File: config.mk
export PLATFORM = ihp-sg13g2
export DESIGN_NAME = mem_op_engine_flat
export DESIGN_NICKNAME = d
export VERILOG_FILES = /design/src/rtl/mem_op_engine_pkg.sv /design/src/rtl/mem_op_engine_if.sv /design/src/rtl/mem_op_regfile.sv /design/src/rtl/mem_op_engine.sv /design/src/flat_wrapper.sv
export SDC_FILE = /design/constraint.sdc
export NUM_CORES = 1
export LEC_CHECK = 0
export BUFFER_PORTS_ARGS = -buffer_cell sg13g2_buf_4
export CAP_MARGIN = 20
export CORE_ASPECT_RATIO = 0.5
export CORE_MARGIN = 22
export CORE_UTILIZATION = 54
export DETAILED_ROUTE_END_ITERATION = 12
export PLACE_DENSITY = 0.84
export SLEW_MARGIN = 20
export SYNTH_ARGS = -nofsm -noshare
export SYNTH_HDL_FRONTEND = slang
export SYNTH_HIERARCHICAL = 1
export SYNTH_SLANG_ARGS = --single-unit
export TNS_END_PERCENT = 1
File: constraint.sdc
create_clock -name clk -period 1.6 [get_ports clk]
set_input_delay 0.4 -clock clk [delete_from_list [all_inputs] [get_ports clk]]
set_output_delay 0.4 -clock clk [all_outputs]
set_load 0.02 [all_outputs]
File: src/rtl/mem_op_engine_pkg.sv
// Shared types and default sizes for the memory-operand logic/arith engine.
package mem_op_engine_pkg;

  localparam int DW_DEFAULT = 32;
  localparam int AW_DEFAULT = 3;

  typedef enum logic [1:0] {
    OP_AND = 2'b00,
    OP_OR  = 2'b01,
    OP_XOR = 2'b10,
    OP_ADD = 2'b11
  } op_e;

  typedef enum logic [2:0] {
    IDLE,
    RD_A,
    RD_B,
    EXEC,
    WB
  } state_e;

endpackage

File: src/rtl/mem_op_engine_if.sv
// Host-side bundle for mem_op_engine: operation request, host write/read port and status.
interface mem_op_engine_if
  import mem_op_engine_pkg::*;
#(
  parameter int DW = DW_DEFAULT,
  parameter int AW = AW_DEFAULT
);

  logic          start;
  logic [1:0]    op;
  logic [AW-1:0] a_addr;
  logic [AW-1:0] b_addr;
  logic [AW-1:0] c_addr;
  logic          wr_en;
  logic [AW-1:0] wr_addr;
  logic [DW-1:0] wr_data;
  logic [AW-1:0] rd_addr;
  logic [DW-1:0] rd_data;
  logic          busy;
  logic          done;
  logic [DW-1:0] result;
  logic          carry;
  logic          err;

  modport master (
    output start, op, a_addr, b_addr, c_addr, wr_en, wr_addr, wr_data, rd_addr,
    input  rd_data, busy, done, result, carry, err
  );

  modport slave (
    input  start, op, a_addr, b_addr, c_addr, wr_en, wr_addr, wr_data, rd_addr,
    output rd_data, busy, done, result, carry, err
  );

endinterface

File: src/rtl/mem_op_regfile.sv
// 2^AW x DW register file: one write port, one engine read port, one host read port.
module mem_op_regfile
  import mem_op_engine_pkg::*;
#(
  parameter int DW = DW_DEFAULT,
  parameter int AW = AW_DEFAULT
) (
  input  logic          clk,
  input  logic          rst,
  input  logic          we,
  input  logic [AW-1:0] waddr,
  input  logic [DW-1:0] wdata,
  input  logic [AW-1:0] raddr,
  output logic [DW-1:0] rdata,
  input  logic [AW-1:0] host_raddr,
  output logic [DW-1:0] host_rdata
);

  localparam int DEPTH = 2 ** AW;

  logic [DW-1:0] mem [DEPTH];

  // Reset clears every word and wins over any write in the same cycle.
  always_ff @(posedge clk) begin
    if (rst) begin
      for (int i = 0; i < DEPTH; i++) mem[i] <= '0;
    end else if (we) begin
      mem[waddr] <= wdata;
    end
  end

  assign rdata      = mem[raddr];
  assign host_rdata = mem[host_raddr];

endmodule

File: src/rtl/mem_op_engine.sv
// Two-operand memory engine: reads mem[a], mem[b], applies AND/OR/XOR(/ADD), writes mem[c].
// ADD is available only when MEM_OP_ENGINE_ARITH_EN is defined; otherwise op=11 is rejected with err.
module mem_op_engine
  import mem_op_engine_pkg::*;
#(
  parameter int DW = DW_DEFAULT,
  parameter int AW = AW_DEFAULT
) (
  input  logic             clk,
  input  logic             rst,
  mem_op_engine_if.slave   bus
);

  state_e        state_q, state_d;
  op_e           op_q;
  logic [AW-1:0] a_q, b_q, c_q;

  logic [DW-1:0] opa_p1, opb_p2, res_p3;
  logic          carry_p3, err_p3;

  logic [DW-1:0] result_q;
  logic          carry_q, done_q, err_q;

  logic          rf_we;
  logic [AW-1:0] rf_waddr, rf_raddr;
  logic [DW-1:0] rf_wdata, rf_rdata;

  // Packs {err, carry, value}.
  function automatic logic [DW+1:0] alu(input op_e op, input logic [DW-1:0] a, input logic [DW-1:0] b);
`ifdef MEM_OP_ENGINE_ARITH_EN
    logic [DW:0] sum;
    sum = {1'b0, a} + {1'b0, b};
`endif
    case (op)
      OP_AND:  return {2'b00, a & b};
      OP_OR:   return {2'b00, a | b};
      OP_XOR:  return {2'b00, a ^ b};
`ifdef MEM_OP_ENGINE_ARITH_EN
      default: return {1'b0, sum};
`else
      default: return {2'b10, {DW{1'b0}}};
`endif
    endcase
  endfunction

  mem_op_regfile #(.DW(DW), .AW(AW)) u_regfile (
    .clk        (clk),
    .rst        (rst),
    .we         (rf_we),
    .waddr      (rf_waddr),
    .wdata      (rf_wdata),
    .raddr      (rf_raddr),
    .rdata      (rf_rdata),
    .host_raddr (bus.rd_addr),
    .host_rdata (bus.rd_data)
  );

  always_ff @(posedge clk) begin
    if (rst) state_q <= IDLE;
    else     state_q <= state_d;
  end

  // Host writes share the single write port with writeback; they only get it in IDLE.
  always_comb begin
    state_d  = state_q;
    rf_we    = 1'b0;
    rf_waddr = bus.wr_addr;
    rf_wdata = bus.wr_data;
    rf_raddr = a_q;
    case (state_q)
      IDLE: begin
        rf_we = bus.wr_en;
        if (bus.start) state_d = RD_A;
      end
      RD_A: state_d = RD_B;
      RD_B: begin
        rf_raddr = b_q;
        state_d  = EXEC;
      end
      EXEC: state_d = WB;
      WB: begin
        rf_we    = ~err_p3;
        rf_waddr = c_q;
        rf_wdata = res_p3;
        state_d  = IDLE;
      end
      default: state_d = IDLE;
    endcase
  end

  // p0: request capture
  always_ff @(posedge clk) begin
    if (state_q == IDLE && bus.start) begin
      op_q <= op_e'(bus.op);
      a_q  <= bus.a_addr;
      b_q  <= bus.b_addr;
      c_q  <= bus.c_addr;
    end
    // p1/p2: operand reads through the shared read port
    if (state_q == RD_A) opa_p1 <= rf_rdata;
    if (state_q == RD_B) opb_p2 <= rf_rdata;
    // p3: execute
    if (state_q == EXEC) {err_p3, carry_p3, res_p3} <= alu(op_q, opa_p1, opb_p2);
  end

  // Status/result registers, updated at the end of WB. A rejected op keeps the old result.
  always_ff @(posedge clk) begin
    if (rst) begin
      result_q <= '0;
      carry_q  <= 1'b0;
      done_q   <= 1'b0;
      err_q    <= 1'b0;
    end else begin
      done_q <= (state_q == WB);
      err_q  <= (state_q == WB) && err_p3;
      if (state_q == WB) begin
        carry_q <= carry_p3;
        if (!err_p3) result_q <= res_p3;
      end
    end
  end

  assign bus.busy   = (state_q != IDLE);
  assign bus.done   = done_q;
  assign bus.result = result_q;
  assign bus.carry  = carry_q;
  assign bus.err    = err_q;

endmodule

File: src/flat_wrapper.sv
// flat-port wrapper written by rule: the top's interface ports become plain ports
module mem_op_engine_flat import mem_op_engine_pkg::*;
#(
  parameter int DW = DW_DEFAULT,
  parameter int AW = AW_DEFAULT
)
  (clk, rst, bus_start, bus_op, bus_a_addr, bus_b_addr, bus_c_addr, bus_wr_en, bus_wr_addr, bus_wr_data, bus_rd_addr, bus_rd_data, bus_busy, bus_done, bus_result, bus_carry, bus_err);
  mem_op_engine_if #(.DW(DW), .AW(AW)) bus_i ();
  input  logic clk;
  input  logic rst;
  input wire logic [$bits(bus_i.start)-1:0] bus_start;
  input wire logic [$bits(bus_i.op)-1:0] bus_op;
  input wire logic [$bits(bus_i.a_addr)-1:0] bus_a_addr;
  input wire logic [$bits(bus_i.b_addr)-1:0] bus_b_addr;
  input wire logic [$bits(bus_i.c_addr)-1:0] bus_c_addr;
  input wire logic [$bits(bus_i.wr_en)-1:0] bus_wr_en;
  input wire logic [$bits(bus_i.wr_addr)-1:0] bus_wr_addr;
  input wire logic [$bits(bus_i.wr_data)-1:0] bus_wr_data;
  input wire logic [$bits(bus_i.rd_addr)-1:0] bus_rd_addr;
  output wire logic [$bits(bus_i.rd_data)-1:0] bus_rd_data;
  output wire logic [$bits(bus_i.busy)-1:0] bus_busy;
  output wire logic [$bits(bus_i.done)-1:0] bus_done;
  output wire logic [$bits(bus_i.result)-1:0] bus_result;
  output wire logic [$bits(bus_i.carry)-1:0] bus_carry;
  output wire logic [$bits(bus_i.err)-1:0] bus_err;
  assign bus_i.start = bus_start;
  assign bus_i.op = bus_op;
  assign bus_i.a_addr = bus_a_addr;
  assign bus_i.b_addr = bus_b_addr;
  assign bus_i.c_addr = bus_c_addr;
  assign bus_i.wr_en = bus_wr_en;
  assign bus_i.wr_addr = bus_wr_addr;
  assign bus_i.wr_data = bus_wr_data;
  assign bus_i.rd_addr = bus_rd_addr;
  assign bus_rd_data = bus_i.rd_data;
  assign bus_busy = bus_i.busy;
  assign bus_done = bus_i.done;
  assign bus_result = bus_i.result;
  assign bus_carry = bus_i.carry;
  assign bus_err = bus_i.err;
  mem_op_engine #(.DW(DW), .AW(AW)) u_core (.clk(clk), .rst(rst), .bus(bus_i));
endmodule
==> results.sh, run 1 <==
export IMPL_final_worst_path_setup_slack_ps=-40.4
export IMPL_violations="negative setup slack"
export IMPL_floorplan_rows=51
export IMPL_core_footprint_sq_um=74700
export IMPL_grt_setup_unrepaired="true"
export IMPL_die_w_um=432
export IMPL_max_fanout_violation_count=0
export IMPL_ys_seq_elements=401
export IMPL_regArea_sq_um=19600
export IMPL_timing_final_hold_violations=0
export IMPL_antenna_diode_count=0
export IMPL_cap_viol_max_count=0
export IMPL_final_setup_skew_ps=5.48
export IMPL_avgSynthCellArea_sq_um=23.5
export IMPL_global_route_usage_metal3_pct=18.0
export IMPL_crit_path_category="reg2reg"
export IMPL_cts_inserted_buffers=60
export IMPL_status="finished, violations left"
export IMPL_via_count_of_the_first_global_routing_pass=15600
export IMPL_use_metal4_pct=0.101
export IMPL_grt_start_max_net_pins=9
export IMPL_groute_usage_overall_pct=10.3
export IMPL_worst_ir_drop_vdd_mv=11.9
export IMPL_post_synth_most_frequent_cells="sg13g2_mux2_1, sg13g2_dfrbpq_1, sg13g2_nor2b_1, sg13g2_mux4_1, sg13g2_a21oi_1"
export IMPL_multi_input_area_sq_um=18200
export IMPL_power_per_cell_area_nw_per_um2=553
export IMPL_wl_per_cell_um=34.6
export IMPL_firstDrtPassIters=4
export IMPL_global_route_usage_metal2_pct=23.4
export IMPL_post_place_cells=2336
export IMPL_grt_busiest_layer="Metal2"
export IMPL_max_slew_worst_pin_slew_ps=406
export IMPL_power_share_switching_pct=17.7
export IMPL_worst_ep_arrival_time_ps=1810
export IMPL_net_switching_power_mw=4.88
export IMPL_power_clock_fraction_pct=32.9
export IMPL_initial_utilization_pct=54.4
export IMPL_crit_start="u_core/state_q[2]$_SDFFE_PP0P_"
export IMPL_num_tap_cells=0
export IMPL_slew_headroom_pct=83.8
export IMPL_clock_latency_ps=290
export IMPL_worstSetupEndpointType="register"
export IMPL_detail_route_wirelength_mm=83.2
export IMPL_dp_hpwl_mm=62.0
export IMPL_crit_fanout=8
export IMPL_power_leakage_nw=2010
export IMPL_cp_required_ps=1770
export IMPL_ys_flop_type="sg13g2_dfrbpq_1"
export IMPL_start_kind="register"
export IMPL_synth_area_sq_um=40600
export IMPL_final_min_period_over_clock_period_pct=103
export IMPL_netlist_top_cell_by_area="sg13g2_dfrbpq_1"
export IMPL_number_of_fillers_in_the_final_layout=3032
export IMPL_final_antenna_net_count=0
export IMPL_route_detailed_vias_per_inst=6.15
export IMPL_layout_cells_non_filler=2409
export IMPL_tns_ps=-274
export IMPL_hold_path_startpoint="u_core/res_p3[31]$_SDFFCE_PN0P_"
export IMPL_nNetsFinal=2457
export IMPL_clkSinkCount=401
export IMPL_dr_first_iter_drc_count=787
export IMPL_htree_num_levels=3
export IMPL_drive_gt1_share_pct=16.2
export IMPL_design_power_total_mw=27.6
export IMPL_synth_cell_types=31
export IMPL_final_util_pct=66.8
export IMPL_seq_power_share_pct=52.3
export IMPL_drc_errors=0
export IMPL_vias=14800
export IMPL_fmax_ghz=0.610
export IMPL_dpl_worst_slack_ps=-388
export IMPL_die_area_sq_um=103000
export IMPL_final_setup_viol_count=18
export IMPL_grt_overflow=0
export IMPL_intPower_mw=22.7
export IMPL_slew_violations=0
export IMPL_yosys_warnings=5
export IMPL_post_synth_top_count_cell="sg13g2_mux2_1"
export IMPL_num_io_pins=121
export IMPL_netlist_instances=1727
export IMPL_worstReg2RegStart="u_core/state_q[2]$_SDFFE_PP0P_"
export IMPL_synth_largest_type_area_fraction_pct=48.4
export IMPL_clk_root_buffer_cell="sg13g2_buf_16"
export IMPL_layout_area_overhead_vs_synth_pct=22.7
export IMPL_number_of_antenna_violations_at_the_first_check_in_global_routing=0
export IMPL_synth_area_leaders="sg13g2_dfrbpq_1, sg13g2_mux2_1, sg13g2_mux4_1, sg13g2_nor2b_1, sg13g2_buf_8"
export IMPL_die_height_um=238
export IMPL_clock_path_buffers=3
export IMPL_p_comb_share_pct=14.9
export IMPL_clock_pin_slew_worst_setup_and_hold_paths_ps=20
export IMPL_global_route_wire_length_before_repair_mm=122
export IMPL_placement_io_buffers=119
export IMPL_period_minus_slack_ps=1640
export IMPL_synth_seq_area_share_pct=48.4
export IMPL_cts_tree="done"
export IMPL_place_gp_congestion=0.457
export IMPL_hold_class="reg2reg"
## power by group through the flow
stage,registers [mW],clock network [mW],logic (mW)
floorplan,14.4,0,2.94
global placement,14.5,0,3.78
detailed placement,14.5,0,3.85
CTS,14.4,9.03,3.97
global route,14.4,9.39,4.30
finish,14.4,9.06,4.10
## sequential cells by signal (all words and copies together) (netlist names)
register              count
u_core/state_q            3
u_core/op_q               2
u_core/bus.done           1
u_core/a_q                3
u_core/bus.err            1
u_core/err_p3             1
u_core/u_regfile/mem    256
u_core/opa_p1            32
u_core/bus.result        32
u_core/b_q                3
u_core/res_p3            32
u_core/c_q                3
u_core/opb_p2            32
## critical path, cell delays in order (launching register included)
cell and delay, ps:
sg13g2_dfrbpq_1 180, sg13g2_inv_2 50, sg13g2_nand3_1 130, sg13g2_buf_8 120, sg13g2_mux2_1 150, sg13g2_buf_8 110, sg13g2_buf_16 80, sg13g2_buf_16 80
sg13g2_buf_2 80, sg13g2_mux4_1 240, sg13g2_mux2_2 170, sg13g2_mux2_1 120
## per-stage QoR
step | hold WS, ps | area, sq um
5_1_grt | 243 | 49900
4_1_cts | 247 | 49400
3_5_place_dp | 292 | 46200
3_3_place_gp | 288 | 46200
6_report | 300 | 49900
2_1_floorplan | 272 | 43500
## placed cells by master, fill, tap and decap left out, types with 7 or more instances in the layout
master and instances:
sg13g2_buf_8 78, sg13g2_buf_4 134, sg13g2_nand2b_1 32, sg13g2_mux4_1 128
sg13g2_dfrbpq_1 399, sg13g2_mux2_2 29, sg13g2_nor3_2 7, sg13g2_buf_1 126
sg13g2_buf_16 89, sg13g2_a21o_1 31, sg13g2_nor2_1 33, sg13g2_nand2_1 36
sg13g2_buf_2 39, sg13g2_mux2_1 404, sg13g2_nor4_1 32, sg13g2_a21oi_1 95
sg13g2_tiehi 401, sg13g2_nor2b_1 288
## final timing paths
check | to | slack [ps] | depth (start not counted)
max | u_core/opa_p1[31]$_DFFE_PP_ | -40 | 11
min | u_core/res_p3[31]$_SDFFCE_PN0P_ | 300 | 2
max reg2reg | u_core/opa_p1[31]$_DFFE_PP_ | -40 | 11
min reg2reg | u_core/res_p3[31]$_SDFFCE_PN0P_ | 300 | 2
## final cells by class
cell class	count	area share [%]
inverter	3	0.0473
clock inverter	1	0.0109
clock buffer	66	6.01
timing repair buffer	400	12.2
tie	402	5.85
sequential	401	39.4
multi-input combinational	1136	36.4
## what timing repair did
item | 4_1_cts | 5_1_grt
setup endpoints to repair | 330 | 334
hold endpoints to repair | 0 | 0
hold buffers | 0 | 0
pin swaps | 2 | 4
setup buffers | 1 | 5
gates resized for setup | 50 | 43
## cells by family (layout without fill, tap and decap cells)
family / after synthesis / count (layout) / synth area share, %
buf+inv: 187 / 470 / 7.06
simple gates: 443 / 443 / 9.93
mux: 561 / 561 / 31.3
other cells: 3 / 402 / 0.0536
compound gates: 130 / 130 / 3.19
xor+xnor: 2 / 2 / 0.0715
flops: 401 / 401 / 48.4
## metal layers
| metal | wire, um | part of all wire (%) |
|---|---|---|
| Metal3 | 39300 | 47 |
| Metal2 | 42100 | 51 |
| Metal5 | 4 | 0.0048 |
| Metal4 | 1800 | 2.2 |
Note: power is estimated with default switching activity, not from simulation.
==> run 2, diff against run 1 <==
--- a/config.mk
+++ b/config.mk
@@ -9,9 +9,9 @@
 export CAP_MARGIN = 20
 export CORE_ASPECT_RATIO = 0.5
 export CORE_MARGIN = 22
-export CORE_UTILIZATION = 54
+export CORE_UTILIZATION = 37
 export DETAILED_ROUTE_END_ITERATION = 12
-export PLACE_DENSITY = 0.84
+export PLACE_DENSITY = 0.63
 export SLEW_MARGIN = 20
 export SYNTH_ARGS = -nofsm -noshare
 export SYNTH_HDL_FRONTEND = slang
==> run 2 against run 1 <==
  * The run now ends clean
  * Sequential share of layout area rose by 0.37 points
  * Critical path depth fell by 3
  * Global-route usage fell by 2.8 points
  * Combinational power fell by 5.1%
  * First-iteration DRC count fell by 46%
  * Die area rose by 39%
  * Count of clock-buffer cells in the layout did not move
  * Fmax rose by 5.1%
==> results.sh, run 2 (synthesized netlist as in run 1, its figures left out) <==
export IMPL_reg2reg_setup_slack_ps=40
export IMPL_grt_setup_unrepaired="true"
export IMPL_die_area_sq_um=143000
export IMPL_number_of_fillers_in_the_final_layout=6040
export IMPL_path_buf_inv=3
export IMPL_vias=14100
export IMPL_clk_root_buffer_cell="sg13g2_buf_16"
export IMPL_firstDrtPassIters=4
export IMPL_crit_fanout=5
export IMPL_core_footprint_sq_um=108000
export IMPL_final_worst_path_setup_slack_ps=38.9
export IMPL_clock_path_buffers=3
export IMPL_cp_required_ps=1770
export IMPL_max_fanout_violation_count=0
export IMPL_worst_ir_drop_vdd_mv=7.59
export IMPL_detail_route_wirelength_mm=83.0
export IMPL_cts_inserted_buffers=60
export IMPL_path_cells="nand3_1 > buf_4 > mux2_2 > buf_8 > buf_2 > mux4_1 > mux2_1 > mux2_1"
export IMPL_dr_first_iter_drc_count=422
export IMPL_whs_ps=299
export IMPL_cts_tree="done"
export IMPL_global_route_usage_metal2_pct=16.3
export IMPL_final_setup_skew_ps=9.39
export IMPL_dp_hpwl_mm=64.3
export IMPL_timing_final_hold_violations=0
export IMPL_path_delay_family="multiplexers"
export IMPL_grt_busiest_layer="Metal2"
export IMPL_global_route_usage_metal3_pct=13.7
export IMPL_cap_viol_max_count=0
export IMPL_critical_path_slowest_cell="sg13g2_mux4_1"
export IMPL_power_share_switching_pct=17.7
export IMPL_htree_num_levels=3
export IMPL_timing_critical_path_slowest_cell_delay_ps=260
export IMPL_grt_start_max_net_pins=9
export IMPL_initial_utilization_pct=37.6
export IMPL_groute_usage_overall_pct=7.44
export IMPL_max_slew_worst_pin_slew_ps=439
export IMPL_layout_cells_most_common_list="sg13g2_mux2_1, sg13g2_tiehi, sg13g2_dfrbpq_1"
export IMPL_registers_top_by_ff_count="u_core/u_regfile/mem"
export IMPL_period_minus_slack_ps=1560
export IMPL_slew_headroom_pct=82.5
export IMPL_crit_path_category="reg2reg"
export IMPL_global_route_wire_length_before_repair_mm=121
export IMPL_wl_per_cell_um=34.7
export IMPL_seq_power_share_pct=52.6
export IMPL_power_per_cell_area_nw_per_um2=555
export IMPL_p_comb_share_pct=14.2
export IMPL_status="finished, final reports clean"
export IMPL_use_metal4_pct=0
export IMPL_final_min_period_over_clock_period_pct=97.6
export IMPL_intPower_mw=22.5
export IMPL_slew_violations=0
export IMPL_path_common_cell="sg13g2_mux2_1"
export IMPL_hold_class="reg2reg"
export IMPL_floorplan_rows=61
export IMPL_drc_errors=0
export IMPL_final_antenna_net_count=0
export IMPL_largest_register_ffs=256
export IMPL_fmax_ghz=0.641
export IMPL_power_clock_fraction_pct=33.2
export IMPL_num_tap_cells=0
export IMPL_die_height_um=278
export IMPL_clock_latency_ps=290
export IMPL_clkSinkCount=401
export IMPL_place_gp_congestion=0.470
export IMPL_worst_ep_arrival_time_ps=1730
export IMPL_dpl_instance_area_sq_um=46100
export IMPL_via_count_of_the_first_global_routing_pass=15300
export IMPL_final_setup_viol_count=0
export IMPL_nNetsFinal=2442
export IMPL_clock_pin_slew_worst_setup_and_hold_paths_ps=20
export IMPL_number_of_antenna_violations_at_the_first_check_in_global_routing=0
export IMPL_grt_overflow=0
export IMPL_dpl_worst_slack_ps=-286
export IMPL_design_power_total_mw=27.4
export IMPL_placement_io_buffers=119
export IMPL_net_switching_power_mw=4.85
export IMPL_finalInstanceArea_sq_um=49400
export IMPL_route_detailed_vias_per_inst=5.87
export IMPL_worstSetupEndpointType="register"
export IMPL_start_kind="register"
export IMPL_cts_hold_buf=0
export IMPL_tns_ps=0
export IMPL_antenna_diode_count=0
export IMPL_drive_gt1_share_pct=15.2
export IMPL_die_w_um=513
export IMPL_layout_commonest_cell="sg13g2_mux2_1"
export IMPL_power_leakage_nw=4030
export IMPL_num_io_pins=121
export IMPL_layout_area_overhead_vs_synth_pct=21.6
-- run 2: worst paths after layout --
kind                                       to                            from  cells after the start
setup reg to reg  u_core/opa_p1[22]$_DFFE_PP_  u_core/state_q[1]$_SDFFE_PP0P_                      8
setup / recovery  u_core/opa_p1[22]$_DFFE_PP_  u_core/state_q[1]$_SDFFE_PP0P_                      8
hold / removal      u_core/bus.err$_SDFF_PP0_         u_core/err_p3$_DFFE_PP_                      1
hold reg to reg     u_core/bus.err$_SDFF_PP0_         u_core/err_p3$_DFFE_PP_                      1
-- run 2: repair_timing --
| action | 4_1_cts | 5_1_grt |
|---|---|---|
| hold endpoints to repair | 0 | 0 |
| pin swaps | 1 | 5 |
| resized for setup | 27 | 25 |
| cloned | 0 | 0 |
| setup buffers | 2 | 4 |
| endpoints found under the setup margin | 245 | 290 |
-- run 2: power groups by stage --
stage / registers [mW] / logic (mW) / clock network (mW)
CTS: 14.4 / 3.87 / 9.19
finish: 14.4 / 3.89 / 9.11
detailed placement: 14.5 / 3.84 / 0
global route: 14.4 / 4.10 / 9.53
global placement: 14.5 / 3.82 / 0
floorplan: 14.4 / 2.94 / 0
-- run 2: cell type report --
cell class | instances | area (sq um) | area share, %
Clock buffer | 66 | 2990 | 6.06
Multi-Input combinational cell | 1136 | 18200 | 36.8
Sequential cell | 401 | 19600 | 39.8
Inverter | 3 | 23.6 | 0.0478
Clock inverter | 1 | 5.44 | 0.0110
Tie cell | 402 | 2920 | 5.91
Timing Repair Buffer | 385 | 5650 | 11.4
-- run 2: stage by stage --
step,instances,util [%]
2_1_floorplan,2126,-
6_report,2394,45.7
5_1_grt,2394,45.7
4_1_cts,2390,45.5
3_5_place_dp,2321,42.7
3_3_place_gp,2320,42.7
-- run 2: metal layers --
metal | wire length (um) | vias up | share of wire (%)
Metal4 | 803 | 0 | 0.97
Metal2 | 40900 | 6424 | 49
Metal1 | - | 7536 | -
Metal5 | 0 | - | 0
Metal3 | 41300 | 104 | 50
